## src/rtl/matrix_uart_printer.sv

```systemverilog
// Streams an R x C matrix snapshot to a UART TX as right-aligned decimal text, one line per row.
// Define MATRIX_PRINTER_CRLF_EN to end lines with CR LF instead of LF alone.
module matrix_uart_printer #(
  parameter int DATA_W  = 8,
  parameter int MAX_DIM = 5,
  parameter int DIM_W   = 3,
  parameter int SIGNED  = 0,
  parameter int FIELD_W = 0
) (
  input  logic                              clk,
  input  logic                              rst_n,
  input  logic                              start,
  input  logic [DIM_W-1:0]                  mat_rows,
  input  logic [DIM_W-1:0]                  mat_cols,
  input  logic [MAX_DIM*MAX_DIM*DATA_W-1:0] data_flat,
  output logic                              busy,
  output logic                              done,
  output logic                              err,
  output logic [7:0]                        tx_data,
  output logic                              tx_start,
  input  logic                              tx_busy
);
  localparam int NDIG = (DATA_W * 77) / 256 + 1;
  localparam int NW   = $clog2(NDIG + 1);
  localparam int KW   = $clog2(MAX_DIM * MAX_DIM + 1);
  localparam int BW   = $clog2(DATA_W);
  localparam int PW   = $clog2(FIELD_W + 2);
  localparam logic [DIM_W-1:0] DIM_MAX = DIM_W'(MAX_DIM);

  typedef enum logic [3:0] {
    IDLE, LOAD, CONV, PAD, SIGN, DIGIT, SEP, DONE, WAIT_REL
  } state_t;

  state_t                            state;
  logic [MAX_DIM*MAX_DIM*DATA_W-1:0] data_q;
  logic [DIM_W-1:0]                  rows_q, cols_q, r, c;
  logic [KW-1:0]                     k;
  logic                              neg, guard;
  logic [DATA_W-1:0]                 q, q_nxt, elem;
  logic [3:0]                        rem, rem_nxt;
  logic [4:0]                        trial;
  logic [BW-1:0]                     bitcnt;
  logic [NW-1:0]                     ndig;
  logic [PW-1:0]                     pad_cnt;
  logic [3:0]                        dbuf [NDIG];
  logic                              dims_bad, tx_ready, last_col, last_row;
  int                                len_i, pad_i;
`ifdef MATRIX_PRINTER_CRLF_EN
  logic                              lf_pend;
`endif

  assign elem     = data_q[int'(k)*DATA_W +: DATA_W];
  assign dims_bad = (mat_rows == '0) || (mat_rows > DIM_MAX) ||
                    (mat_cols == '0) || (mat_cols > DIM_MAX);
  // The guard cycle after each strobe lets the UART raise tx_busy before we look at it.
  assign tx_ready = !guard && !tx_busy;
  assign last_col = (c == cols_q - DIM_W'(1));
  assign last_row = (r == rows_q - DIM_W'(1));

  // One restoring step: shift the next dividend bit into the remainder, subtract 10 if it fits.
  always_comb begin
    trial = {rem, q[DATA_W-1]};
    if (trial >= 5'd10) begin
      rem_nxt = 4'(trial - 5'd10);
      q_nxt   = {q[DATA_W-2:0], 1'b1};
    end else begin
      rem_nxt = trial[3:0];
      q_nxt   = {q[DATA_W-2:0], 1'b0};
    end
  end

  // Printed length once the digit produced this cycle is counted.
  always_comb begin
    len_i = int'(ndig) + int'(neg) + 1;
    pad_i = (FIELD_W > len_i) ? (FIELD_W - len_i) : 0;
  end

  always_ff @(posedge clk or negedge rst_n) begin
    if (!rst_n) begin
      state    <= IDLE;
      busy     <= 1'b0;
      done     <= 1'b0;
      err      <= 1'b0;
      tx_start <= 1'b0;
      tx_data  <= 8'h00;
      guard    <= 1'b0;
      data_q   <= '0;
      rows_q   <= '0;
      cols_q   <= '0;
      r        <= '0;
      c        <= '0;
      k        <= '0;
      neg      <= 1'b0;
      q        <= '0;
      rem      <= '0;
      bitcnt   <= '0;
      ndig     <= '0;
      pad_cnt  <= '0;
      for (int i = 0; i < NDIG; i++) dbuf[i] <= '0;
`ifdef MATRIX_PRINTER_CRLF_EN
      lf_pend  <= 1'b0;
`endif
    end else begin
      done     <= 1'b0;
      err      <= 1'b0;
      tx_start <= 1'b0;
      guard    <= 1'b0;
      case (state)
        IDLE: if (start) begin
          if (dims_bad) begin
            err <= 1'b1;
          end else begin
            data_q <= data_flat;
            rows_q <= mat_rows;
            cols_q <= mat_cols;
            r      <= '0;
            c      <= '0;
            k      <= '0;
            busy   <= 1'b1;
            state  <= LOAD;
          end
        end
        LOAD: begin
          if (SIGNED != 0 && elem[DATA_W-1]) begin
            neg <= 1'b1;
            q   <= DATA_W'(0) - elem;
          end else begin
            neg <= 1'b0;
            q   <= elem;
          end
          rem    <= '0;
          bitcnt <= '0;
          ndig   <= '0;
          state  <= CONV;
        end
        CONV: begin
          if (bitcnt == BW'(DATA_W - 1)) begin
            dbuf[ndig] <= rem_nxt;
            ndig       <= ndig + 1'b1;
            if (q_nxt == '0) begin
              pad_cnt <= PW'(pad_i);
              state   <= PAD;
            end else begin
              q      <= q_nxt;
              rem    <= '0;
              bitcnt <= '0;
            end
          end else begin
            q      <= q_nxt;
            rem    <= rem_nxt;
            bitcnt <= bitcnt + 1'b1;
          end
        end
        PAD: begin
          if (pad_cnt == '0) begin
            state <= SIGN;
          end else if (tx_ready) begin
            tx_data  <= 8'h20;
            tx_start <= 1'b1;
            guard    <= 1'b1;
            pad_cnt  <= pad_cnt - 1'b1;
          end
        end
        SIGN: begin
          if (!neg) begin
            state <= DIGIT;
          end else if (tx_ready) begin
            tx_data  <= 8'h2D;
            tx_start <= 1'b1;
            guard    <= 1'b1;
            state    <= DIGIT;
          end
        end
        DIGIT: if (tx_ready) begin
          tx_data  <= 8'h30 + {4'h0, dbuf[ndig - 1'b1]};
          tx_start <= 1'b1;
          guard    <= 1'b1;
          ndig     <= ndig - 1'b1;
          if (ndig == NW'(1)) state <= SEP;
        end
        SEP: if (tx_ready) begin
          tx_start <= 1'b1;
          guard    <= 1'b1;
          if (!last_col) begin
            tx_data <= 8'h20;
            c       <= c + 1'b1;
            k       <= k + 1'b1;
            state   <= LOAD;
          end else begin
`ifdef MATRIX_PRINTER_CRLF_EN
            if (!lf_pend) begin
              tx_data <= 8'h0D;
              lf_pend <= 1'b1;
            end else begin
              tx_data <= 8'h0A;
              lf_pend <= 1'b0;
              if (last_row) begin
                state <= DONE;
              end else begin
                r     <= r + 1'b1;
                c     <= '0;
                k     <= k + 1'b1;
                state <= LOAD;
              end
            end
`else
            tx_data <= 8'h0A;
            if (last_row) begin
              state <= DONE;
            end else begin
              r     <= r + 1'b1;
              c     <= '0;
              k     <= k + 1'b1;
              state <= LOAD;
            end
`endif
          end
        end
        DONE: if (tx_ready) begin
          busy  <= 1'b0;
          done  <= 1'b1;
          state <= WAIT_REL;
        end
        WAIT_REL: if (!start) state <= IDLE;
        default: state <= IDLE;
      endcase
    end
  end
endmodule

```

## config.mk

```make
export PLATFORM = asap7
export DESIGN_NAME = matrix_uart_printer
export DESIGN_NICKNAME = d
export VERILOG_FILES = /design/src/rtl/matrix_uart_printer.sv
export SDC_FILE = /design/constraint.sdc
export NUM_CORES = 1
export LEC_CHECK = 0
export BUFFER_PORTS_ARGS = -buffer_cell BUFx2_ASAP7_75t_R
export CELL_PAD_IN_SITES_DETAIL_PLACEMENT = 1
export CELL_PAD_IN_SITES_GLOBAL_PLACEMENT = 2
export CORE_ASPECT_RATIO = 1.2
export CORE_MARGIN = 0.75
export CORE_UTILIZATION = 42
export CORNER = BC
export DETAILED_ROUTE_END_ITERATION = 6
export PLACE_DENSITY_LB_ADDON = 0.1
export SETUP_SLACK_MARGIN = 5.0
export SLEW_MARGIN = 20
export SYNTH_ARGS = -nofsm -noshare
export SYNTH_HDL_FRONTEND = slang
export SYNTH_SLANG_ARGS = --single-unit
```

## constraint.sdc

```tcl
# times in ps, capacitances in fF
create_clock -name clk -period 500 [get_ports clk]
set_clock_uncertainty 15 [all_clocks]
set_input_delay 50 -clock clk [delete_from_list [all_inputs] [get_ports clk]]
set_output_delay 50 -clock clk [all_outputs]
set_load 2 [all_outputs]
```

==> metrics.txt, run 1 <==
min-delay worst type=input pin to asynchronous set/reset pin; period utilization=0.749; largest net degree at the start of global routing=107; peak supply drop=4220 µV; RSZ-0062 raised after global routing=false; post-CTS setup buffers=0; chip height=25.3 µm; ys flop type=DFFASRHQNx1; post-synthesis async set-or-reset flop share=1.00; crit-path max FO=106; Slew @ Worst Pin=207 ps; CTS tree=built; Max Freq=2670 MHz; max incr delay on CP=75 ps; max cap viols=0; Finish-stage setup viols=0; Final WS setup=126 ps; share of layout cells above drive strength 1=0.405; Root Buffer=BUFx8; Synth cell types=42; Die X-Extent=21.3 µm; grt ovf=0; DRC violations left=0; Final TNS setup=0 ps; Leak Pwr=126 nW; post-synth top area share=0.499; CP Capture Type=flop; NumNets Final=2359; Clock Sinks=261; Initial Util=0.426; min Tclk post-route=374 ps; Post-Synthesis Cell Area=198 µm²; Seq/Total Area, Yosys=0.499; Ys Warns=1; Cell Chain, Critical Path=AND5x2 > AND3x4 > BUFx24 > NOR2x1 > AO21x1; R2R Setup Slk=126 ps; fill count=3413; post-DP HPWL=3550 µm; FF+latch count, synth=261; most common cell after layout, fill and taps aside=BUFx2; Final Max Tran Viols=0; RR Startpoint=state[0]; wire length per cell=2.30 µm; Core Rows=87; run status=finished, violations left; Via-to-Cell Ratio=6.77; routed vias=15764; Max-slew headroom=0.353; Syn Area/Cell=0.147 µm²; Cell Pwr Density=16300 nW/µm²; clock latency at the later pin of the worst-skew pair=65 ps; Cells after Synth=1352; Total Wirelength=5350 µm; Initial DRT Pass Iterations=4; CTS Buf Count=15; dpl ws=189 ps; Reg-to-Reg End=data_q[143]; count of final hold-check violations=1; Req. time, crit path=536 ps; first-pass GRT wire length=8350 µm; crit path launch type=flop; antenna fix cells=0; I/O Pins=222; starting DRC count in detailed routing=440; R2R cell count=5; Routability Congestion=0.567; post-route ant nets=0; critical path arrival=410 ps; maximum clock path buffer count=3; Worst-path clk slew=17 ps; vias in the first global route=15548; port bufs=219; cell taking the most area after synthesis=DFFASRHQNx1; core footprint=466 µm²; hold_ws=-5.98 ps; die area=540 µm²; GRT Total Usage=0.119; Synth area leaders=DFFASRHQNx1 50%, AO21x1 13%, NOR2x1 8.1%; crit path kind=flop to flop; critical path's slowest cell=DFFASRHQNx1; H-tree depth=1; failing checks=negative hold slack; Layout area overhead=30.5%; most frequent cells in the layout=598 x BUFx2, 304 x AO21x1, 261 x DFFASRHQNx1, 261 x TIEHIx1, 183 x NOR2x1
-- sequential cells by signal, indices dropped and copies added (netlist names), 2 cells and up --
| signal | flops |
|---|---|
| rem | 4 |
| r | 3 |
| c | 3 |
| state | 4 |
| ndig | 2 |
| rows_q | 3 |
| k | 5 |
| dbuf | 12 |
| bitcnt | 3 |
| data_q | 200 |
| q | 8 |
| cols_q | 3 |
| tx_data | 6 |
-- cell usage after synthesis, types with 4 or more instances --
library cell	instances
BUFx3	28
AND2x2	123
AND3x1	19
NAND2x1	53
INVx1	78
OR4x1	6
OR2x2	7
OAI21x1	20
AO222x2	8
OA33x2	8
AO32x1	8
AO21x1	304
DFFASRHQNx1	261
BUFx2	62
OAI22x1	7
OR3x1	18
AOI21x1	19
OA211x2	41
OA21x2	33
AO221x1	11
NOR2x1	183
AND4x1	17
XNOR2x2	4
-- where the power goes --
part	total (mW)	switching [mW]	internal, mW	leakage (nW)
logic	2.01	0.910	1.10	91.1
registers	1.63	0.322	1.31	29.8
clock network	0.575	0.288	0.287	5.36
total	4.21	1.52	2.69	126
-- worst max-delay path by stage --
stage,startpoint,end,depth (start not counted),slack [ps]
2_1_floorplan,state[1],r[2],8,271
3_3_place_gp,state[2],data_q[169],5,188
3_5_place_dp,state[0],data_q[33],5,189
4_1_cts,state[0],data_q[40],5,181
5_1_grt,state[0],data_q[167],5,134
6_report,state[0],data_q[143],5,126
-- area by class of cell --
cell class                 instances  area [µm²]  share of cell area
timing repair buffer             613        45.6               0.176
tap                              174        5.07              0.0196
clock buffer                      18        4.96              0.0192
tie                              263        11.5              0.0445
sequential                       261        98.9               0.383
clock inverter                     6       0.802             0.00310
multi-input combinational        916        88.3               0.341
inverter                          79        3.47              0.0134
-- repair_timing --
| action | CTS | global route |
|---|---|---|
| resized for setup | 0 | 0 |
| hold buffers | 379 | 1 |
| hold endpoints to repair | 271 | 7 |
| setup endpoints to repair | 0 | 0 |
-- per-stage QoR --
step / std cells / util / instance area (µm²) / power, mW
2_1_floorplan: 1613 / - / 210 / 3.31
3_3_place_gp: 1926 / 0.484 / 225 / 3.55
3_5_place_dp: 1926 / 0.484 / 225 / 3.57
4_1_cts: 2329 / 0.555 / 259 / 4.21
5_1_grt: 2330 / 0.556 / 259 / 4.35
6_report: 2330 / 0.556 / 259 / 4.21
-- worst max-delay path: cells and delay by family (launching register included) --
family,cells,cell delay [ps]
buf+inv,1,53
flops,1,75
simple gates,3,101
compound gates,1,16
-- per-layer routing --
layer  wire length, µm  share of wire  global-route usage  vias up
M1                   -              -                   -     5939
M2                2020           0.38               0.271     8916
M3                2850           0.53               0.264      781
M4                 361          0.067              0.0200      128
M5                 123          0.023              0.0198        0
M6                   0              0                   0        0
M7                   0              0                   0        -
-- kinds of logic after synthesis --
| kind of cell | Yosys count | share of synthesized area |
|---|---|---|
| XOR/XNOR | 7 | 0.00566 |
| AND/OR/NAND/NOR | 440 | 0.201 |
| buffers and inverters | 173 | 0.0555 |
| flip-flops | 261 | 0.499 |
| other | 2 | 0.000441 |
| AO/OA/AOI/OAI | 469 | 0.238 |
Note: power is estimated with default switching activity, not from simulation.
==> inputs of run 2 (changes only) <==
Settings changed: ABC_AREA set to 1, CORE_UTILIZATION 42 to 39.
Clock period 500 ps to 350 ps, I/O delays scaled along.
==> run 2 against run 1 <==
Against the previous run: the run now ends clean; critical path type unchanged; critical endpoint is now data_q[187]; worst hold slack better by 7.2 ps; synthesized area is 7.7% higher; utilization is 0.31 points lower.
==> metrics.txt, run 2 <==
run status=finished, final reports clean; Multi-input gate area=100 µm² (+13%); CP bufs+invs=3 (+2); Final WS setup=31.5 ps (-94.2 ps); post-route ant nets=0 (unchanged); crit-path max FO=52 (-51%); Seq/Total Area, Yosys=0.464 (-0.0355); Final Non-Filler Cells=2841 (+22%); adder-cell share of the synthesized area=0 (unchanged); Initial Util=0.394 (-0.0316); count of final hold-check violations=0 (-1); share of the synthesized netlist area taken by xor and xnor gates=0.00977 (+0.00411); grt ovf=0 (unchanged); simple logic cell fraction of the synthesized area=0.232 (+0.0309); DRC violations left=0 (unchanged); count leader, synth=DFFASRHQNx1; post-DP HPWL=3960 µm (+12%); crit path launch type=flop; RR Startpoint=state[0]; Resized Gates After CTS=0 (unchanged); R2R cell count=8 (+3); crit path kind=flop to flop; largest net degree at the start of global routing=78 (-27%); Die X-Extent=22.9 µm (+7.1%); Hold Startpoint=data_flat[88]; Cells after Synth=1531 (+13%); Initial DRT Pass Iterations=4 (unchanged); placed cells=2140 (+11%); CTS tree=built; ys flop type=DFFASRHQNx1; hold endpoint=data_q[88]; max cap viols=0 (unchanged); Seq. cell area=98.9 µm² (unchanged); Cell Pwr Density=21200 nW/µm² (+30%); critical path's slowest cell=DFFASRHQNx1; wire length per cell=2.21 µm (-3.9%); Root Buffer=BUFx8; period utilization=0.910 (+0.161); Layout area overhead=40.2%; hold_ws=1.26 ps (+7.24 ps); core footprint=541 µm² (+16%); Post-Synthesis Cell Area=213 µm² (+7.7%); CTS Buf Count=16 (+1); vias in the first global route=16661 (+7.2%); M3 wire len=3400 µm (+19%); min Tclk post-route=319 ps (-55.8 ps); GRT Total Usage=0.113 (-0.00599); chip height=27.1 µm (+7.2%); peak supply drop=9680 µV (+130%); Syn Area/Cell=0.139 µm² (-4.9%); H-tree depth=1 (unchanged); main combinational cell family by area after synthesis=simple AND/OR/NAND/NOR gates; Core Rows=94 (+8.0%); dpl ws=46.8 ps (-142 ps); Clock Sinks=261 (unchanged); most common cell after layout, fill and taps aside=BUFx2; Top Metal Used=M5; Final TNS setup=0 ps (unchanged); Max-slew headroom=0.537 (+0.184); max incr delay on CP=61 ps (-14 ps); Ys Warns=1 (unchanged); antenna fix cells=0 (unchanged); Worst-path clk slew=16 ps (about the same); Total Wirelength=6270 µm (+17%); Reg-to-Reg End=data_q[187]; I/O Pins=222 (unchanged); Synth top cells by count=261 x DFFASRHQNx1, 239 x AO21x1, 194 x NOR2x1; Finish-stage setup viols=0 (unchanged); Via-to-Cell Ratio=6.32 (-6.6%); NumNets Final=2855 (+21%); post-synth top area share=0.464 (-0.0355); starting DRC count in detailed routing=287 (-35%); WL M2=2340 µm (+16%); FF+latch count, synth=261 (unchanged); max FFs per register=200 (unchanged); Final Max Tran Viols=0 (unchanged); CP top delay family=simple AND/OR/NAND/NOR gates; share of layout cells above drive strength 1=0.444 (+0.0390); Slew @ Worst Pin=148 ps (-58.9 ps); critical path arrival=357 ps (-53 ps); cell taking the most area after synthesis=DFFASRHQNx1; first-pass GRT wire length=9010 µm (+8.0%); maximum clock path buffer count=3 (unchanged); Routability Congestion=0.562 (-1.0%); Leak Pwr=154 nW (+22%); Largest Register=data_q; most frequent cells in the layout=893 x BUFx2, 261 x DFFASRHQNx1, 261 x TIEHIx1, 239 x AO21x1, 194 x NOR2x1; post-synthesis async set-or-reset flop share=1.00 (unchanged); Max Freq=3140 MHz (+18%); min-delay worst type=input pin to flop; R2R Setup Slk=31 ps (-94 ps); M4 wire len=405 µm (+12%); post-synthesis compound-gate area fraction=0.226 (-0.0117); CP Capture Type=flop; Req. time, crit path=388 ps (-148 ps); clock latency at the later pin of the worst-skew pair=68 ps (+4 ps); port bufs=219 (unchanged); Synth cell types=38 (-9.5%); RSZ-0062 raised after global routing=false; Cell Chain, Critical Path=AND2x2 > AND3x1 > NAND3x2 > INVx6 > BUFx6f > NOR2x1 > AO21x1 > BUFx2; hold path cells=5; Synth area leaders=DFFASRHQNx1 46%, AO21x1 9.8%, NOR2x1 8.0%; routed vias=17946 (+14%); fill count=4063 (+19%); Top Registers=data_q: 200 flops, dbuf: 12 flops, q: 8 flops; die area=620 µm² (+15%)
run 2: changes by cell type after synthesis, moves of 10 or more:
| cell | change |
|---|---|
| AO21x1 | -65 |
| BUFx3 | -19 |
| INVx1 | +66 |
| NOR2x2 | +10 |
| AND4x1 | -15 |
| AOI21x1 | +65 |
| OA211x2 | -39 |
| OAI21x1 | +54 |
| AO221x1 | -11 |
| OR3x1 | -15 |
| NOR2x1 | +11 |
| OAI22x1 | +14 |
| NAND2x2 | +10 |
| NAND2x1 | +95 |
run 2: worst reg2reg max path, stage delays in order, from the launching register on:
cell,delay (ps)
DFFASRHQNx1,61
AND2x2,29
AND3x1,20
NAND3x2,36
INVx6,30
BUFx6f,47
NOR2x1,41
AO21x1,14
BUFx2,14
run 2: kinds of logic (layout without fill, tap and decap cells):
family / after synthesis / count (layout)
and+or+nand+nor: 535 / 535
AOI/OAI and AO/OA: 471 / 471
DFF: 261 / 261
buffers and inverters: 249 / 1110
xor gates and xnor gates: 13 / 13
other: 2 / 263
run 2: metrics by stage:
stage	total power, mW	cell area (µm²)	utilization
floorplan	4.40	225	-
global placement	4.73	243	0.449
detailed placement	4.76	243	0.449
CTS	6.11	281	0.519
global route	6.56	299	0.553
finish	6.34	299	0.553
run 2: what timing repair did:
action	4_1_cts	5_1_grt
hold buffers	434	239
setup buffers	0	0
endpoints found under the hold margin	276	178
run 2: layout make-up:
| cell class | instances | share of cell area |
|---|---|---|
| flip-flops and latches | 261 | 0.331 |
| clock inverters | 1 | 0.000341 |
| repair buffers | 926 | 0.232 |
| clock buffers | 25 | 0.0217 |
| multi-input cells | 1019 | 0.335 |
| well taps | 188 | 0.0183 |
| inverters | 158 | 0.0243 |
| tie cells | 263 | 0.0385 |
run 2: per-layer routing:
metal / vias up / global-route usage
M1: 6857 / -
M2: 10096 / 0.256
M4: 131 / 0.0188
M5: 0 / 0.0153
M7: - / 0
M3: 862 / 0.255
M6: 0 / 0
run 2: where the power goes:
part           internal, mW  leakage, nW  switching (mW)
clock                 0.521         6.49           0.413
combinational          1.72          118            1.55
sequential             1.78         29.4           0.363
total                  4.02          154            2.32
run 2: how the worst max path moves through the flow:
stage / start / cells past startpoint / to / slack (ps)
5_1_grt: state[0] / 8 / data_q[187] / 19
4_1_cts: state[1] / 11 / q[4] / 43
3_3_place_gp: state[1] / 11 / q[1] / 54
6_report: state[0] / 8 / data_q[187] / 31
3_5_place_dp: state[1] / 11 / q[4] / 47
2_1_floorplan: state[1] / 11 / q[7] / 120
==> inputs of run 3 (changes only) <==
Settings changed: CTS_BUF_LIST set to BUFx16f_ASAP7_75t_R.
==> run 3 against run 2 <==
Against the previous run: utilization is 1.5 points lower; via count fell by 4.1%; first-iteration DRC count rose by 9.4%; total power decreased by 3.2%; highest routed layer unchanged.
==> metrics.txt, run 3 (synthesis gave the netlist of run 2 again) <==
min Tclk post-route=331 ps (+12.6 ps); DRC violations left=0 (unchanged); antenna fix cells=0 (unchanged); Largest Register=data_q; CP top delay family=simple AND/OR/NAND/NOR gates; share of layout cells above drive strength 1=0.423 (-0.0214); count of final hold-check violations=0 (unchanged); Final TNS setup=0 ps (unchanged); starting DRC count in detailed routing=314 (+9.4%); max incr delay on CP=61 ps (about the same); Via-to-Cell Ratio=6.27 (-0.75%); M4 wire len=358 µm (-12%); max FFs per register=200 (unchanged); Multi-input gate area=100 µm² (unchanged); run status=finished, final reports clean; period utilization=0.946 (+0.0360); RR Startpoint=state[0]; Routability Congestion=0.562 (unchanged); M3 wire len=3230 µm (-5.0%); first-pass GRT wire length=9010 µm (about the same); vias in the first global route=16649 (-0.072%); most common cell after layout, fill and taps aside=BUFx2; max cap viols=0 (unchanged); maximum clock path buffer count=3 (unchanged); fill count=4000 (-1.6%); critical path arrival=358 ps (about the same); Total Wirelength=5980 µm (-4.5%); Die X-Extent=22.9 µm (unchanged); Core Rows=94 (unchanged); Cell Chain, Critical Path=AND2x2 > AND3x1 > NAND3x2 > INVx6 > BUFx6f > NOR2x1 > AO21x1 > BUFx2; Leak Pwr=149 nW (-3.4%); Final Instance Area=291 µm² (-2.7%); chip height=27.1 µm (unchanged); Slew @ Worst Pin=184 ps (+36.1 ps); Req. time, crit path=377 ps (-11 ps); Layout area overhead=36.4%; crit path kind=flop to flop; dpl cell area=243 µm² (unchanged); routed vias=17216 (-4.1%); Top Metal Used=M5; Initial Util=0.394 (unchanged); RSZ-0062 raised after global routing=false; Finish-stage setup viols=0 (unchanged); H-tree depth=1 (unchanged); crit-path max FO=52 (unchanged); Max Freq=3020 MHz (-3.8%); clock latency at the later pin of the worst-skew pair=59 ps (-9 ps); post-DP HPWL=3960 µm (unchanged); post-route ant nets=0 (unchanged); critical path's slowest cell=DFFASRHQNx1; Final Power=6.14 mW (-3.2%); NumNets Final=2760 (-3.3%); peak supply drop=9410 µV (-2.8%); die area=620 µm² (unchanged); CTS Buf Count=16 (unchanged); grt ovf=0 (unchanged); CP bufs+invs=3 (unchanged); wire length per cell=2.18 µm (-1.2%); largest net degree at the start of global routing=78 (unchanged); Cell Pwr Density=21100 nW/µm² (-0.55%); Max-slew headroom=0.424 (-0.113); port bufs=219 (unchanged); most frequent cells in the layout=798 x BUFx2, 261 x DFFASRHQNx1, 261 x TIEHIx1, 239 x AO21x1, 194 x NOR2x1; Initial DRT Pass Iterations=4 (unchanged); Worst-path clk slew=15 ps (about the same); CTS tree=built; CP Capture Type=flop; crit path launch=state[0]; crit path launch type=flop; Seq. cell area=98.9 µm² (unchanged); Top Registers=data_q: 200 flops, dbuf: 12 flops, q: 8 flops; WL M2=2290 µm (-2.1%); Root Buffer=BUFx16f; GRT Total Usage=0.113 (+0.000264); hold_ws=0.892 ps (-0.372 ps); min-delay worst type=input pin to asynchronous set/reset pin; post-CTS setup buffers=0 (unchanged); Clock Sinks=261 (unchanged); core footprint=541 µm² (unchanged); I/O Pins=222 (unchanged); Final Max Tran Viols=0 (unchanged)
run 3: changes by cell type in the layout (fill, tap and decap cells not counted), sizes merged:
cell | previous run | this run
BUF | 951 | 848
INV | 159 | 167
run 3: metrics by stage:
| stage | worst slack, ps | utilization | instances |
|---|---|---|---|
| 2_1_floorplan | 120 | - | 1792 |
| 3_3_place_gp | 54.2 | 0.449 | 2140 |
| 3_5_place_dp | 46.8 | 0.449 | 2140 |
| 4_1_cts | 42.9 | 0.518 | 2600 |
| 5_1_grt | 14.3 | 0.538 | 2746 |
| 6_report | 18.9 | 0.538 | 2746 |
run 3: final timing paths:
check | to | slack [ps] | depth (start not counted)
setup / recovery | data_q[189] | 19 | 8
hold / removal | data_q[53] | 0.9 | 3
setup reg to reg | data_q[189] | 19 | 8
hold reg to reg | tx_data[4] | 24 | 1
max in group asynchronous | data_q[182] | 232 | 4
min in group clk | data_q[26] | 1 | 4
run 3: metal layers:
| metal | up-vias | GRT usage |
|---|---|---|
| M1 | 6667 | - |
| M3 | 766 | 0.255 |
| M6 | 0 | 0 |
| M5 | 0 | 0.0160 |
| M4 | 125 | 0.0178 |
| M2 | 9658 | 0.257 |
| M7 | - | 0 |
run 3: timing repair:
action	in CTS	in global routing
hold endpoints to repair	276	89
hold buffers	434	146
setup endpoints to repair	0	0
resized for setup	0	0
run 3: report_power, final:
part | total [mW] | switching, mW | internal (mW)
logic | 3.13 | 1.50 | 1.63
clock network | 0.868 | 0.416 | 0.452
registers | 2.14 | 0.358 | 1.78
total | 6.14 | 2.28 | 3.86
run 3: worst register-to-register path, stage delays in order, from the launching register on:
cell and delay [ps]:
DFFASRHQNx1 61, AND2x2 29, AND3x1 20, NAND3x2 35, INVx6 31, BUFx6f 43, NOR2x1 56, AO21x1 15
BUFx2 13
run 3: area by class of cell:
class                           count  area share
Tap cell                          188      0.0188
Inverter                          158      0.0249
Clock buffer                       17      0.0187
Clock inverter                      9     0.00185
Timing Repair Buffer              831       0.213
Multi-Input combinational cell   1019       0.344
Tie cell                          263      0.0395
Sequential cell                   261       0.340
